### src/rtl/spi_capture_pkg.sv
// rtl/spi_capture_pkg.sv - register map, field positions and captured-entry type for spi_capture_avalon_fifo
package spi_capture_pkg;

    localparam logic [1:0] ADDR_DATA    = 2'd0;
    localparam logic [1:0] ADDR_STATUS  = 2'd1;
    localparam logic [1:0] ADDR_CONTROL = 2'd2;
    localparam logic [1:0] ADDR_PEEK    = 2'd3;

    localparam int DATA_VALID_BIT  = 31;
    localparam int DATA_TAG_BIT    = 16;

    localparam int STAT_LEVEL_LSB  = 0;
    localparam int STAT_LEVEL_W    = 8;
    localparam int STAT_EMPTY_BIT  = 8;
    localparam int STAT_FULL_BIT   = 9;
    localparam int STAT_OVF_BIT    = 10;
    localparam int STAT_DROP_LSB   = 16;

    localparam int CTRL_FLUSH_BIT  = 0;
    localparam int CTRL_CLEAR_BIT  = 1;
    localparam int CTRL_THR_LSB    = 8;
    localparam int THR_W           = 8;

    localparam int PEEK_FRAME_LSB  = 16;

    localparam int DROP_CNT_W      = 16;
    localparam int FRAME_CNT_W     = 16;
    localparam int MAX_DATA_W      = 16;

    // Words are stored zero-extended to the widest legal DATA_W.
    typedef struct packed {
        logic                  tag;
        logic [MAX_DATA_W-1:0] word;
    } cap_entry_t;

endpackage

### src/rtl/spi_capture_ring.sv
// rtl/spi_capture_ring.sv - synchronous FIFO storage and pointers for captured entries
module spi_capture_ring
    import spi_capture_pkg::*;
#(
    parameter int DEPTH = 16
) (
    input  logic                   i_clk,
    input  logic                   i_rst_n,
    input  logic                   i_push,
    input  cap_entry_t             i_wdata,
    input  logic                   i_pop,
    input  logic                   i_flush,
    output cap_entry_t             o_rdata,
    output logic [$clog2(DEPTH):0] o_level,
    output logic                   o_full,
    output logic                   o_empty
);

    localparam int AW = $clog2(DEPTH);

    cap_entry_t     r_mem [DEPTH];
    logic [AW:0]    r_wr_ptr;
    logic [AW:0]    r_rd_ptr;

    // Storage is not reset; only the pointers define what is valid.
    always_ff @(posedge i_clk) begin
        if (i_push && !i_flush) begin
            r_mem[r_wr_ptr[AW-1:0]] <= i_wdata;
        end
    end

    always_ff @(posedge i_clk or negedge i_rst_n) begin
        if (!i_rst_n) begin
            r_wr_ptr <= '0;
            r_rd_ptr <= '0;
        end else if (i_flush) begin
            r_wr_ptr <= '0;
            r_rd_ptr <= '0;
        end else begin
            if (i_push) begin
                r_wr_ptr <= r_wr_ptr + 1'b1;
            end
            if (i_pop) begin
                r_rd_ptr <= r_rd_ptr + 1'b1;
            end
        end
    end

    assign o_level = r_wr_ptr - r_rd_ptr;
    assign o_empty = (r_wr_ptr == r_rd_ptr);
    assign o_full  = (r_wr_ptr[AW] != r_rd_ptr[AW]) &&
                     (r_wr_ptr[AW-1:0] == r_rd_ptr[AW-1:0]);
    assign o_rdata = r_mem[r_rd_ptr[AW-1:0]];

endmodule

### src/rtl/spi_capture_avalon_fifo.sv
// rtl/spi_capture_avalon_fifo.sv - SPI word capture FIFO behind a 4-word Avalon-MM slave (option: SPI_CAPTURE_IRQ_EN)
module spi_capture_avalon_fifo
    import spi_capture_pkg::*;
#(
    parameter int DATA_W = 8,
    parameter int DEPTH  = 16
) (
    input  logic              clock,
    input  logic              reset,
    input  logic [DATA_W-1:0] io_InputBuffer,
    input  logic              io_BufferChanged,
    input  logic              io_FrameStart,
    input  logic [1:0]        io_Avalon_address,
    input  logic              io_Avalon_read,
    input  logic              io_Avalon_write,
    input  logic [31:0]       io_Avalon_writedata,
    output logic [31:0]       io_Avalon_readdata,
    output logic              io_Irq
);

    localparam int LVL_W = $clog2(DEPTH) + 1;

    logic                   r_bc_prev;
    logic                   r_tag_pending;
    logic                   r_overflow;
    logic [DROP_CNT_W-1:0]  r_drop_cnt;
    logic [FRAME_CNT_W-1:0] r_frame_cnt;
    logic [MAX_DATA_W-1:0]  r_last_word;
    logic [31:0]            r_readdata;

    logic                   w_capture;
    logic                   w_rd_data;
    logic                   w_wr_ctrl;
    logic                   w_flush;
    logic                   w_clear;
    logic                   w_pop;
    logic                   w_push;
    logic                   w_drop;
    logic                   w_full;
    logic                   w_empty;
    logic [LVL_W-1:0]       w_level;
    logic [MAX_DATA_W-1:0]  w_word_ext;
    cap_entry_t             w_new_entry;
    cap_entry_t             w_head;
    logic [31:0]            w_rd_next;

    assign w_capture  = io_BufferChanged & ~r_bc_prev;
    assign w_rd_data  = io_Avalon_read  & (io_Avalon_address == ADDR_DATA);
    assign w_wr_ctrl  = io_Avalon_write & (io_Avalon_address == ADDR_CONTROL);
    assign w_flush    = w_wr_ctrl & io_Avalon_writedata[CTRL_FLUSH_BIT];
    assign w_clear    = w_wr_ctrl & io_Avalon_writedata[CTRL_CLEAR_BIT];

    // A pop on a full FIFO frees the slot the colliding capture needs.
    assign w_pop      = w_rd_data & ~w_empty;
    assign w_push     = w_capture & ~w_flush & (~w_full | w_pop);
    assign w_drop     = w_capture & ~w_flush & w_full & ~w_pop;

    assign w_word_ext  = MAX_DATA_W'(io_InputBuffer);
    assign w_new_entry = '{tag: (r_tag_pending | io_FrameStart), word: w_word_ext};

    spi_capture_ring #(
        .DEPTH (DEPTH)
    ) u_ring (
        .i_clk   (clock),
        .i_rst_n (reset),
        .i_push  (w_push),
        .i_wdata (w_new_entry),
        .i_pop   (w_pop),
        .i_flush (w_flush),
        .o_rdata (w_head),
        .o_level (w_level),
        .o_full  (w_full),
        .o_empty (w_empty)
    );

`ifdef SPI_CAPTURE_IRQ_EN
    logic [THR_W-1:0] r_threshold;
    logic             r_irq;
    logic             w_unused_wdata;

    always_ff @(posedge clock or negedge reset) begin
        if (!reset) begin
            r_threshold <= THR_W'(DEPTH / 2);
            r_irq       <= 1'b0;
        end else begin
            if (w_wr_ctrl) begin
                r_threshold <= io_Avalon_writedata[CTRL_THR_LSB +: THR_W];
            end
            r_irq <= (THR_W'(w_level) >= r_threshold);
        end
    end

    assign io_Irq         = r_irq;
    assign w_unused_wdata = ^{io_Avalon_writedata[31:16], io_Avalon_writedata[7:2]};
`else
    logic w_unused_wdata;

    assign io_Irq         = 1'b0;
    assign w_unused_wdata = ^io_Avalon_writedata[31:2];
`endif

    always_comb begin
        w_rd_next = '0;
        case (io_Avalon_address)
            ADDR_DATA: begin
                if (!w_empty) begin
                    w_rd_next[DATA_VALID_BIT]   = 1'b1;
                    w_rd_next[DATA_TAG_BIT]     = w_head.tag;
                    w_rd_next[MAX_DATA_W-1:0]   = w_head.word;
                end
            end
            ADDR_STATUS: begin
                w_rd_next[STAT_LEVEL_LSB +: STAT_LEVEL_W] = STAT_LEVEL_W'(w_level);
                w_rd_next[STAT_EMPTY_BIT]                 = w_empty;
                w_rd_next[STAT_FULL_BIT]                  = w_full;
                w_rd_next[STAT_OVF_BIT]                   = r_overflow;
                w_rd_next[STAT_DROP_LSB +: DROP_CNT_W]    = r_drop_cnt;
            end
            ADDR_CONTROL: begin
`ifdef SPI_CAPTURE_IRQ_EN
                w_rd_next[CTRL_THR_LSB +: THR_W] = r_threshold;
`else
                w_rd_next = '0;
`endif
            end
            ADDR_PEEK: begin
                w_rd_next[MAX_DATA_W-1:0]                  = r_last_word;
                w_rd_next[PEEK_FRAME_LSB +: FRAME_CNT_W]   = r_frame_cnt;
            end
            default: w_rd_next = '0;
        endcase
    end

    always_ff @(posedge clock or negedge reset) begin
        if (!reset) begin
            r_bc_prev     <= 1'b0;
            r_tag_pending <= 1'b0;
            r_overflow    <= 1'b0;
            r_drop_cnt    <= '0;
            r_frame_cnt   <= '0;
            r_last_word   <= '0;
            r_readdata    <= '0;
        end else begin
            r_bc_prev <= io_BufferChanged;

            // A tag is consumed only by a word that actually enters the FIFO.
            if (w_flush) begin
                r_tag_pending <= 1'b0;
            end else if (w_push) begin
                r_tag_pending <= 1'b0;
            end else if (io_FrameStart) begin
                r_tag_pending <= 1'b1;
            end

            if (io_FrameStart) begin
                r_frame_cnt <= r_frame_cnt + 1'b1;
            end

            if (w_capture) begin
                r_last_word <= w_word_ext;
            end

            if (w_clear) begin
                r_overflow <= 1'b0;
                r_drop_cnt <= '0;
            end else if (w_drop) begin
                r_overflow <= 1'b1;
                if (r_drop_cnt != '1) begin
                    r_drop_cnt <= r_drop_cnt + 1'b1;
                end
            end

            if (io_Avalon_read) begin
                r_readdata <= w_rd_next;
            end
        end
    end

    assign io_Avalon_readdata = r_readdata;

endmodule
### config.mk
export PLATFORM = asap7
export DESIGN_NAME = spi_capture_avalon_fifo
export DESIGN_NICKNAME = d
export VERILOG_FILES = /design/src/rtl/spi_capture_pkg.sv /design/src/rtl/spi_capture_ring.sv /design/src/rtl/spi_capture_avalon_fifo.sv
export SDC_FILE = /design/constraint.sdc
export NUM_CORES = 1
export LEC_CHECK = 0
export ABC_AREA = 1
export BUFFER_PORTS_ARGS = -buffer_cell BUFx2_ASAP7_75t_R
export CAP_MARGIN = 20
export CORE_ASPECT_RATIO = 1.4
export CORE_MARGIN = 2
export CORE_UTILIZATION = 65
export CORNER = BC
export CTS_CLUSTER_SIZE = 12
export DETAILED_ROUTE_END_ITERATION = 10
export PLACE_DENSITY = 0.95
export SYNTH_ARGS = -nofsm -noshare
export SYNTH_HDL_FRONTEND = slang
export SYNTH_SLANG_ARGS = --single-unit
### constraint.sdc
# times in ps, capacitances in fF
create_clock -name clock -period 400 [get_ports clock]
set_input_delay 0 -clock clock [delete_from_list [all_inputs] [get_ports clock]]
set_output_delay 0 -clock clock [all_outputs]
set_load 0.5 [all_outputs]
==> results_dict.tcl, run 1 <==
set metrics [dict create \
    grt_pass1_vias 13000 \
    critical-path-top-delay-family "simple AND/OR/NAND/NOR gates" \
    holdPathStages 7 \
    fin_skew_ps 6.09 \
    ir_drop_v 0.00709 \
    period_needed_ps 316 \
    r2r_start "u_ring.r_wr_ptr[2]$_DFFE_PN0P_" \
    syn2layout_area_growth_pct 8.30 \
    cts_tree "built" \
    seq_area_um2 72.3 \
    path_class "register to register" \
    cp_cell_sequence "XNOR2x1 > NAND2x1 > NOR2x2 > NAND3x2 > OAI21x1 > BUFx3 > NAND2x2 > NAND2x2 > NAND2x2" \
    layout_setup_ws_ps 83.8 \
    die_x_um 18.9 \
    chipHeight_um 24.9 \
    rsz0062_at_grt "no" \
    grt-ovfl-total 0 \
    finalHoldViolCount 0 \
    cp.arrival_ps 372 \
    crit_path_frequent_cell "NAND2x2" \
    dr_wl_m3_um 2320 \
    clk_pin_slew_ps 13 \
    wl_per_cell_um 2.27 \
    power.leakage_nw 113 \
    drt-m2-wl_um 1280 \
    track_usage_pct 10.6 \
    core_area_um2 305 \
    syn_area_um2 203 \
    final_net_count 1720 \
    postCtsSetupBuffers 0 \
    slew_headroom_pct 34.0 \
    start_kind "register" \
    r2r-end "r_drop_cnt[10]$_DFFE_PN0P_" \
    min_from "io_Avalon_writedata[1]" \
    numCtsBuffers 25 \
    yosysUniqueCellTypes 49 \
    max_stage_delay_ps 77 \
    period_share_pct 79.1 \
    via_count 13600 \
    antenna_left 0 \
    crit_start "u_ring.r_wr_ptr[2]$_DFFE_PN0P_" \
    numClockSinks 224 \
    drt_pass1_iterations 6 \
    setup_viol 0 \
    yosysWarnings 1 \
    worst_pin_slew_ps 211 \
    power_density_nw_per_um2 20000 \
    multiInputGateArea_um2 109 \
    endpoint_kind "register" \
    critPathBufInv 1 \
    drv_cap 0 \
    cp_slowest_cell "DFFASRHQNx1" \
    required_ps 455 \
    slew_violations 0 \
    grt_start_max_net_pins 59 \
    dieArea_um2 472 \
    hold_end "r_drop_cnt[13]$_DFFE_PN0P_" \
    port_buffers 44 \
    ys_seq_area_share_pct 35.6 \
    outcome "complete, no violations" \
    wl_m4_um 492 \
    cp_max_fo 13 \
    place_hpwl_um 2720 \
    postSynthRegisterBits 224 \
    place_ws_ps 91.1 \
    r2r_slack_ps 84 \
    syn_area_per_cell_um2 0.133 \
    clockBufferDepth 3 \
    n_antenna_cell 0 \
    cts-root-buf "BUFx4" \
    rows 76 \
    gp_congestion 0.578 \
    drt_first_iter_violations 322 \
    route.detailed.drc 0 \
    io_pins 81 \
    start_util_pct 66.7 \
    max_freq_mhz 3160 \
    synth_cells 1526 \
    drive_gt1_share_pct 19.2 \
    vias_per_cell 7.37 \
    grt_first_pass_wirelength_um 6680 \
    clk_latency_ps 73 \
    reg2reg_depth 9 \
    fin_tns_setup_ps 0 \
    cts_max_level 1 \
    hold_class "primary input to register" \
    fillers 1205 \
    wirelength_um 4180 \
]
[power breakdown]
part	switching (mW)	internal (mW)	leakage, nW
Clock	0.306	0.461	6.27
Sequential	0.174	1.32	31.3
Combinational	1.36	0.783	75.0
Total	1.84	2.57	113
[placed cells by master (no fill, tap or decap), types with 5 or more instances in the layout]
master	synthesis	layout
AO21x1	64	64
NAND2x1	64	64
TIELOx1	1	6
NOR3x1	138	138
BUFx6f	8	8
AND3x1	24	24
XOR2x2	20	20
OR4x1	5	5
NOR2x1	207	207
TIEHIx1	1	80
OAI21x1	58	58
AO221x1	19	19
DFFHQNx1	144	144
NAND2x2	22	22
NAND3x2	5	5
NOR3x2	5	5
BUFx8	0	28
NAND3x1	18	18
AOI22x1	10	10
BUFx3	25	18
INVx1	247	247
AND2x2	17	17
DFFASRHQNx1	80	80
AO22x1	16	16
OA21x2	39	39
BUFx2	68	126
AOI21x1	164	164
AND4x1	5	5
INVx2	4	5
BUFx12	0	6
[Yosys cell counts, drive strengths merged]
master     number  area share (%)
AND2           18            0.80
AND3           25             1.1
AND4            6            0.31
AO21           64             2.8
AO22           16             1.0
AO221          19             1.4
AO32            2            0.11
AOI21         164             9.4
AOI211          1           0.086
AOI22          10            0.72
AOI221          4            0.40
BUF           114             5.0
DFFASRHQN      80              15
DFFHQN        144              21
FA              2            0.20
INV           254             5.6
MAJ             1           0.065
NAND2          86             4.3
NAND3          23             2.1
NOR2          211             9.2
NOR3          143              12
OA21           39             2.0
OA211           2            0.11
OA22            1           0.072
OAI21          58             3.3
OR2             2           0.086
OR4             5            0.25
TIEHI           1           0.022
TIELO           1           0.022
XNOR2           8            0.66
XOR2           22             1.8
[stage by stage]
stage / cells / utilization [%] / total power, mW / hold slack [ps] / cell area (um^2)
2_1_floorplan: 1610 / - / 3.42 / -16.9 / 207
3_3_place_gp: 1718 / 68.0 / 3.57 / 1.99 / 207
3_5_place_dp: 1718 / 68.0 / 3.61 / 2.10 / 207
4_1_cts: 1839 / 72.2 / 4.39 / 0.254 / 220
5_1_grt: 1840 / 72.2 / 4.52 / 3.73 / 220
6_report: 1840 / 72.2 / 4.40 / 4.74 / 220
[logic make-up after synthesis]
group | after synthesis | synth area share, %
buf+inv | 368 | 10.5
simple gates | 519 | 29.8
other cells | 2 | 0.0430
compound gates | 380 | 21.4
xor+xnor | 30 | 2.41
fa+ha+maj | 3 | 0.265
flops | 224 | 35.6
[metal layers]
metal	global-route usage, %	part of all wire [%]
M3	25.1	55
M4	1.81	12
M7	0	0
M6	0	0
M2	21.9	31
M5	1.78	2.1
[worst max-delay path by stage]
| stage | end | slack, ps | cells after the start |
|---|---|---|---|
| 2_1_floorplan | io_Avalon_readdata[3]$_DFFE_PN0P_ | 147 | 9 |
| 3_3_place_gp | u_ring.r_rd_ptr[4]$_DFFE_PN0P_ | 95 | 8 |
| 3_5_place_dp | u_ring.r_rd_ptr[4]$_DFFE_PN0P_ | 91 | 8 |
| 4_1_cts | r_drop_cnt[9]$_DFFE_PN0P_ | 89 | 9 |
| 5_1_grt | r_drop_cnt[9]$_DFFE_PN0P_ | 76 | 9 |
| 6_report | r_drop_cnt[10]$_DFFE_PN0P_ | 84 | 9 |
[layout make-up]
cell class | count | area share, %
Clock buffer | 44 | 3.27
Tie cell | 86 | 1.71
Inverter | 254 | 5.16
Clock inverter | 1 | 0.0199
Timing Repair Buffer | 147 | 5.25
Tap cell | 152 | 2.01
Multi-Input combinational cell | 932 | 49.7
Sequential cell | 224 | 32.9
[timing repair]
| item | in CTS | in global routing |
|---|---|---|
| hold buffers | 76 | 1 |
| endpoints found under the hold margin | 253 | 1 |
| gates resized for setup | 0 | 0 |
[sequential cells by signal (all words and copies together) (netlist names), 5 cells and up]
name                flops
io_Avalon_readdata     27
u_ring.r_rd_ptr         5
u_ring.r_mem          144
r_frame_cnt            16
r_last_word             8
u_ring.r_wr_ptr         5
r_drop_cnt             16
[worst min-delay path, delay by kind of cell]
family                 cells  cell delay [ps]
AOI/OAI and AO/OA          2               13
buffers and inverters      3               33
and+or+nand+nor            2               39
Power figures use the tool's default switching activity.
==> run 2, diff against run 1 <==
- CORE_UTILIZATION: 65 -> 62
- PLACE_DENSITY: 0.95 -> 0.93
- clock period: 400 -> 330 ps (I/O delays scaled with it)
==> run 2 against run 1 <==
Non-clock buffer count grew 12; clock power grew 9.1%; worst setup slack lost 54 ps; design area grew 0.26%; clock skew grew 0.14 ps; combinational power grew 22%; sequential cell count is the same; via count shrank 0.39%.
==> results_dict.tcl, run 2 (same netlist as run 1, synthesis figures left out) <==
set metrics [dict create \
    drt_pass1_iterations 4 \
    cp_cell_sequence "NOR2x1 > NAND3x2 > NOR3x1 > NAND2x1 > NOR2x1 > INVx2 > NAND2x2 > NAND2x2 > NAND2x2" \
    numClockSinks 224 \
    cts_tree "built" \
    clk_pin_slew_ps 15 \
    core_area_um2 321 \
    drive_gt1_share_pct 19.8 \
    drt-m2-wl_um 1240 \
    endpoint_kind "register" \
    hold_class "primary input to register" \
    power_density_nw_per_um2 23800 \
    finalHoldViolCount 0 \
    gp_congestion 0.582 \
    wl_m4_um 460 \
    numCtsBuffers 25 \
    wl_per_cell_um 2.26 \
    fin_tns_setup_ps 0 \
    grt-ovfl-total 0 \
    wirelength_um 4200 \
    n_antenna_cell 0 \
    chipHeight_um 25.4 \
    largest_reg_flops 144 \
    dieArea_um2 491 \
    fin_skew_ps 6.23 \
    max_freq_mhz 3330 \
    crit_start "r_drop_cnt[0]$_DFFE_PN0P_" \
    cp_slowest_cell "DFFASRHQNx1" \
    most-common-layout-cells "247 x INVx1, 207 x NOR2x1, 164 x AOI21x1" \
    max_stage_delay_ps 56 \
    cts_resized 0 \
    worst_pin_slew_ps 167 \
    track_usage_pct 10.3 \
    drt_first_iter_violations 235 \
    period_needed_ps 301 \
    layout_commonest_cell "INVx1" \
    place_ws_ps 40.5 \
    final_net_count 1732 \
    start_kind "register" \
    clockBufferDepth 3 \
    start_util_pct 63.4 \
    outcome "complete, no violations" \
    io_pins 81 \
    via_count 13500 \
    crit_path_frequent_cell "NAND2x2" \
    layout_setup_ws_ps 29.5 \
    die_x_um 19.3 \
    endpoint "r_drop_cnt[6]$_DFFE_PN0P_" \
    vias_per_cell 7.28 \
    grt_first_pass_wirelength_um 6660 \
    r2r-end "r_drop_cnt[6]$_DFFE_PN0P_" \
    dpl_cell_area_um2 209 \
    cts-root-buf "BUFx4" \
    rsz0062_at_grt "no" \
    report.power.total_mw 5.25 \
    slew_violations 0 \
    highest_layer "M5" \
    cp.arrival_ps 366 \
    antenna_left 0 \
    syn2layout_area_growth_pct 8.59 \
    rows 78 \
    clk_latency_ps 73 \
    place_hpwl_um 2820 \
    period_share_pct 91.1 \
    slew_headroom_pct 47.7 \
    cts_max_level 1 \
    grt_pass1_vias 13000 \
    r2r_start "r_drop_cnt[0]$_DFFE_PN0P_" \
    ir_drop_v 0.0112 \
    fillers 1364 \
    path_class "register to register" \
    cp_max_fo 13 \
    power.leakage_nw 113 \
    reg2reg_depth 9 \
    final_area_um2 221 \
    drv_cap 0 \
    required_ps 395 \
    setup_viol 0 \
    r2r_slack_ps 29 \
    route.detailed.drc 0 \
    grt_start_max_net_pins 54 \
    dr_wl_m3_um 2420 \
    post-route-util_pct 68.8 \
    port_buffers 44 \
]
run 2: cell count changes in the layout (fill, tap and decap cells not counted):
cell | previous run | this run
BUFx12 | 6 | 0
BUFx6f | 8 | 13
BUFx2 | 126 | 123
BUFx4f | 2 | 10
INVx2 | 5 | 9
BUFx3 | 18 | 25
BUFx8 | 28 | 22
BUFx24 | 0 | 1
BUFx5 | 0 | 1
INVx3 | 1 | 2
run 2: metrics by stage:
stage | hold slack [ps] | instances
6_report | 3.36 | 1856
3_5_place_dp | 2.08 | 1734
2_1_floorplan | -16.9 | 1610
3_3_place_gp | 2.07 | 1734
4_1_cts | 1.21 | 1856
5_1_grt | 0.962 | 1856
run 2: worst max-delay path, delay by kind of cell (launching register included):
| kind | cells | cell delay [ps] |
|---|---|---|
| flops | 1 | 56 |
| buf+inv | 1 | 36 |
| simple gates | 8 | 191 |
run 2: how the worst min path moves through the flow:
| stage | endpoint | cells past startpoint | start |
|---|---|---|---|
| after floorplan | io_Avalon_readdata[0]$_DFFE_PN0P_ | 0 | reset |
| after global placement | r_bc_prev$_DFF_PN0_ | 1 | io_BufferChanged |
| after detailed placement | r_bc_prev$_DFF_PN0_ | 1 | io_BufferChanged |
| after CTS | r_drop_cnt[1]$_DFFE_PN0P_ | 7 | io_Avalon_writedata[1] |
| after global routing | r_drop_cnt[1]$_DFFE_PN0P_ | 7 | io_Avalon_writedata[1] |
| final | r_drop_cnt[1]$_DFFE_PN0P_ | 7 | io_Avalon_writedata[1] |
run 2: layout make-up:
| cell class | instances | area [um^2] | share of cell area (%) |
|---|---|---|---|
| clock inverters | 6 | 0.350 | 0.159 |
| well taps | 156 | 4.55 | 2.06 |
| clock buffers | 39 | 6.02 | 2.73 |
| repair buffers | 159 | 12.9 | 5.85 |
| flip-flops and latches | 224 | 72.3 | 32.8 |
| tie cells | 86 | 3.76 | 1.70 |
| inverters | 254 | 11.4 | 5.15 |
| multi-input cells | 932 | 109 | 49.6 |
run 2: power breakdown:
part | internal [mW] | leakage (nW) | total (mW) | switching [mW]
registers | 1.60 | 31.3 | 1.80 | 0.195
logic | 0.963 | 76.7 | 2.62 | 1.66
clock network | 0.458 | 5.28 | 0.837 | 0.380
run 2: routing by layer:
layer,vias up,track usage [%]
M1,5102,-
M2,7395,20.6
M3,942,25.3
M4,70,1.43
M5,0,1.83
M6,0,0
M7,-,0
run 2: repair_timing:
item,4_1_cts,5_1_grt
hold buffers,77,0
setup endpoints to repair,0,0
setup buffers,0,0
hold endpoints to repair,236,0
==> run 3, diff against run 2 <==
--- a/config.mk
+++ b/config.mk
@@ -11,9 +11,10 @@
 export CORE_ASPECT_RATIO = 1.4
 export CORE_MARGIN = 2
-export CORE_UTILIZATION = 62
+export CORE_UTILIZATION = 45
 export CORNER = BC
+export CTS_CLUSTER_DIAMETER = 25
 export CTS_CLUSTER_SIZE = 12
 export DETAILED_ROUTE_END_ITERATION = 10
-export PLACE_DENSITY = 0.93
+export PLACE_DENSITY = 0.74
 export SYNTH_ARGS = -nofsm -noshare
 export SYNTH_HDL_FRONTEND = slang
==> constraint.sdc (replaced) <==
# times in ps, capacitances in fF
create_clock -name clock -period 330 [get_ports clock]
set_input_delay 66 -clock clock [delete_from_list [all_inputs] [get_ports clock]]
set_output_delay 66 -clock clock [all_outputs]
set_load 0.5 [all_outputs]
==> run 3 against run 2 <==
Via count is 4.6% lower; sequential power hardly changed; critical path depth stayed put; first-iteration DRC count is 31% lower; clock-buffer cell count is 7 lower.
==> results_dict.tcl, run 3 (same netlist as run 1, synthesis figures left out) <==
set metrics [dict create \
    outcome "complete, no violations" \
    period_share_pct 86.9 \
    crit_path_frequent_cell "NAND2x2" \
    rsz0062_at_grt "no" \
    grt_pass1_vias 12300 \
    ir_drop_v 0.0100 \
    wl_per_cell_um 2.31 \
    dieArea_um2 640 \
    layout_commonest_cell "INVx1" \
    fin_tns_setup_ps 0 \
    clk_pin_slew_ps 10 \
    r2r_start "r_drop_cnt[0]$_DFFE_PN0P_" \
    gp_congestion 0.574 \
    grt-ovfl-total 0 \
    hold_class "primary input to async pin" \
    via_count 12900 \
    rows 92 \
    syn2layout_area_growth_pct 7.19 \
    cts_resized 0 \
    r2r-end "r_drop_cnt[5]$_DFFE_PN0P_" \
    worst_pin_slew_ps 135 \
    grt_first_pass_wirelength_um 6560 \
    antenna_left 0 \
    n_antenna_cell 0 \
    max_stage_delay_ps 56 \
    vias_per_cell 7.16 \
    drv_cap 0 \
    layoutNonFillerInstCount 1802 \
    postCtsSetupBuffers 0 \
    numCtsBuffers 22 \
    final_area_um2 218 \
    clk_latency_ps 70 \
    slew_violations 0 \
    drt_pass1_iterations 4 \
    power_density_nw_per_um2 24900 \
    period_needed_ps 287 \
    most-common-layout-cells "246 x INVx1, 207 x NOR2x1, 164 x AOI21x1" \
    fin_skew_ps 8.04 \
    cts_max_level 1 \
    drt_first_iter_violations 162 \
    reg2reg_depth 9 \
    dpl_cell_area_um2 210 \
    clockBufferDepth 3 \
    holdWs_ps 9.43 \
    required_ps 389 \
    port_buffers 44 \
    cp.arrival_ps 345 \
    finalHoldViolCount 0 \
    cts_tree "built" \
    place_inst 1768 \
    slew_headroom_pct 57.8 \
    cp_max_fo 13 \
    chipHeight_um 29.1 \
    final_net_count 1659 \
    post-route-util_pct 49.1 \
    core_area_um2 444 \
    setup_viol 0 \
    cp_slowest_cell "DFFASRHQNx1" \
    path_class "register to register" \
    place_hpwl_um 2830 \
    power.leakage_nw 113 \
    r2r_slack_ps 43 \
    largest_reg_flops 144 \
    start_kind "register" \
    io_pins 81 \
    drive_gt1_share_pct 15.8 \
    max_freq_mhz 3490 \
    wirelength_um 4160 \
    cts-root-buf "BUFx8" \
    endpoint_kind "register" \
    start_util_pct 45.8 \
    numClockSinks 224 \
    cp_cell_sequence "NOR2x1 > NAND3x2 > NOR3x1 > NAND2x1 > NOR2x1 > INVx2 > NAND2x2 > NAND2x2 > NAND2x2" \
    grt_start_max_net_pins 58 \
    route.detailed.drc 0 \
    ctsHoldBuffers 1 \
    track_usage_pct 7.78 \
    die_x_um 22.0 \
]
==> run 3: worst max path at each step <==
stage	from	end	slack [ps]
after floorplan	u_ring.r_rd_ptr[0]$_DFFE_PN0P_	io_Avalon_readdata[3]$_DFFE_PN0P_	77
after global placement	io_Avalon_address[0]	u_ring.r_mem[15][4]$_DFFE_PP_	44
after detailed placement	io_Avalon_address[0]	u_ring.r_mem[15][8]$_DFFE_PP_	43
after CTS	r_drop_cnt[0]$_DFFE_PN0P_	r_drop_cnt[13]$_DFFE_PN0P_	45
after global routing	r_drop_cnt[0]$_DFFE_PN0P_	r_drop_cnt[6]$_DFFE_PN0P_	32
final	r_drop_cnt[0]$_DFFE_PN0P_	r_drop_cnt[5]$_DFFE_PN0P_	43
==> run 3: final cells by class <==
class                           instances  area, um^2
Fill cell                            2182         226
Clock buffer                           32        7.60
Multi-Input combinational cell        932         109
Timing Repair Buffer                   89        7.95
Tie cell                               86        3.76
Inverter                              254        11.4
Sequential cell                       224        72.3
Tap cell                              184        5.37
Clock inverter                          1      0.0729
==> run 3: routing by layer <==
metal  routed length (um)  vias up  part of all wire [%]  GRT usage [%]
M3                   2260      611                    54           17.9
M1                      -     4947                     -              -
M2                   1460     7275                    35           16.8
M5                     88        0                   2.1           1.36
M7                      0        -                     0              0
M4                    346       61                   8.3           1.21
M6                      0        0                     0              0
==> run 3: power by group <==
part           total (mW)  switching [mW]  internal, mW
sequential           1.80           0.188          1.61
clock                1.03           0.406         0.629
combinational        2.60            1.65         0.948
total                5.43            2.24          3.18
==> run 3: critical path: cells and delay by family, from the launching register on <==
kind	cells	cell delay [ps]
AND/OR/NAND/NOR	8	185
buffers and inverters	1	29
flip-flops	1	56
==> run 3: metrics by stage <==
stage	worst slack (ps)	power, mW
after detailed placement	42.7	4.41
after global placement	43.7	4.39
final	43.3	5.43
after floorplan	76.6	4.15
after global routing	32.1	5.60
after CTS	44.7	5.44
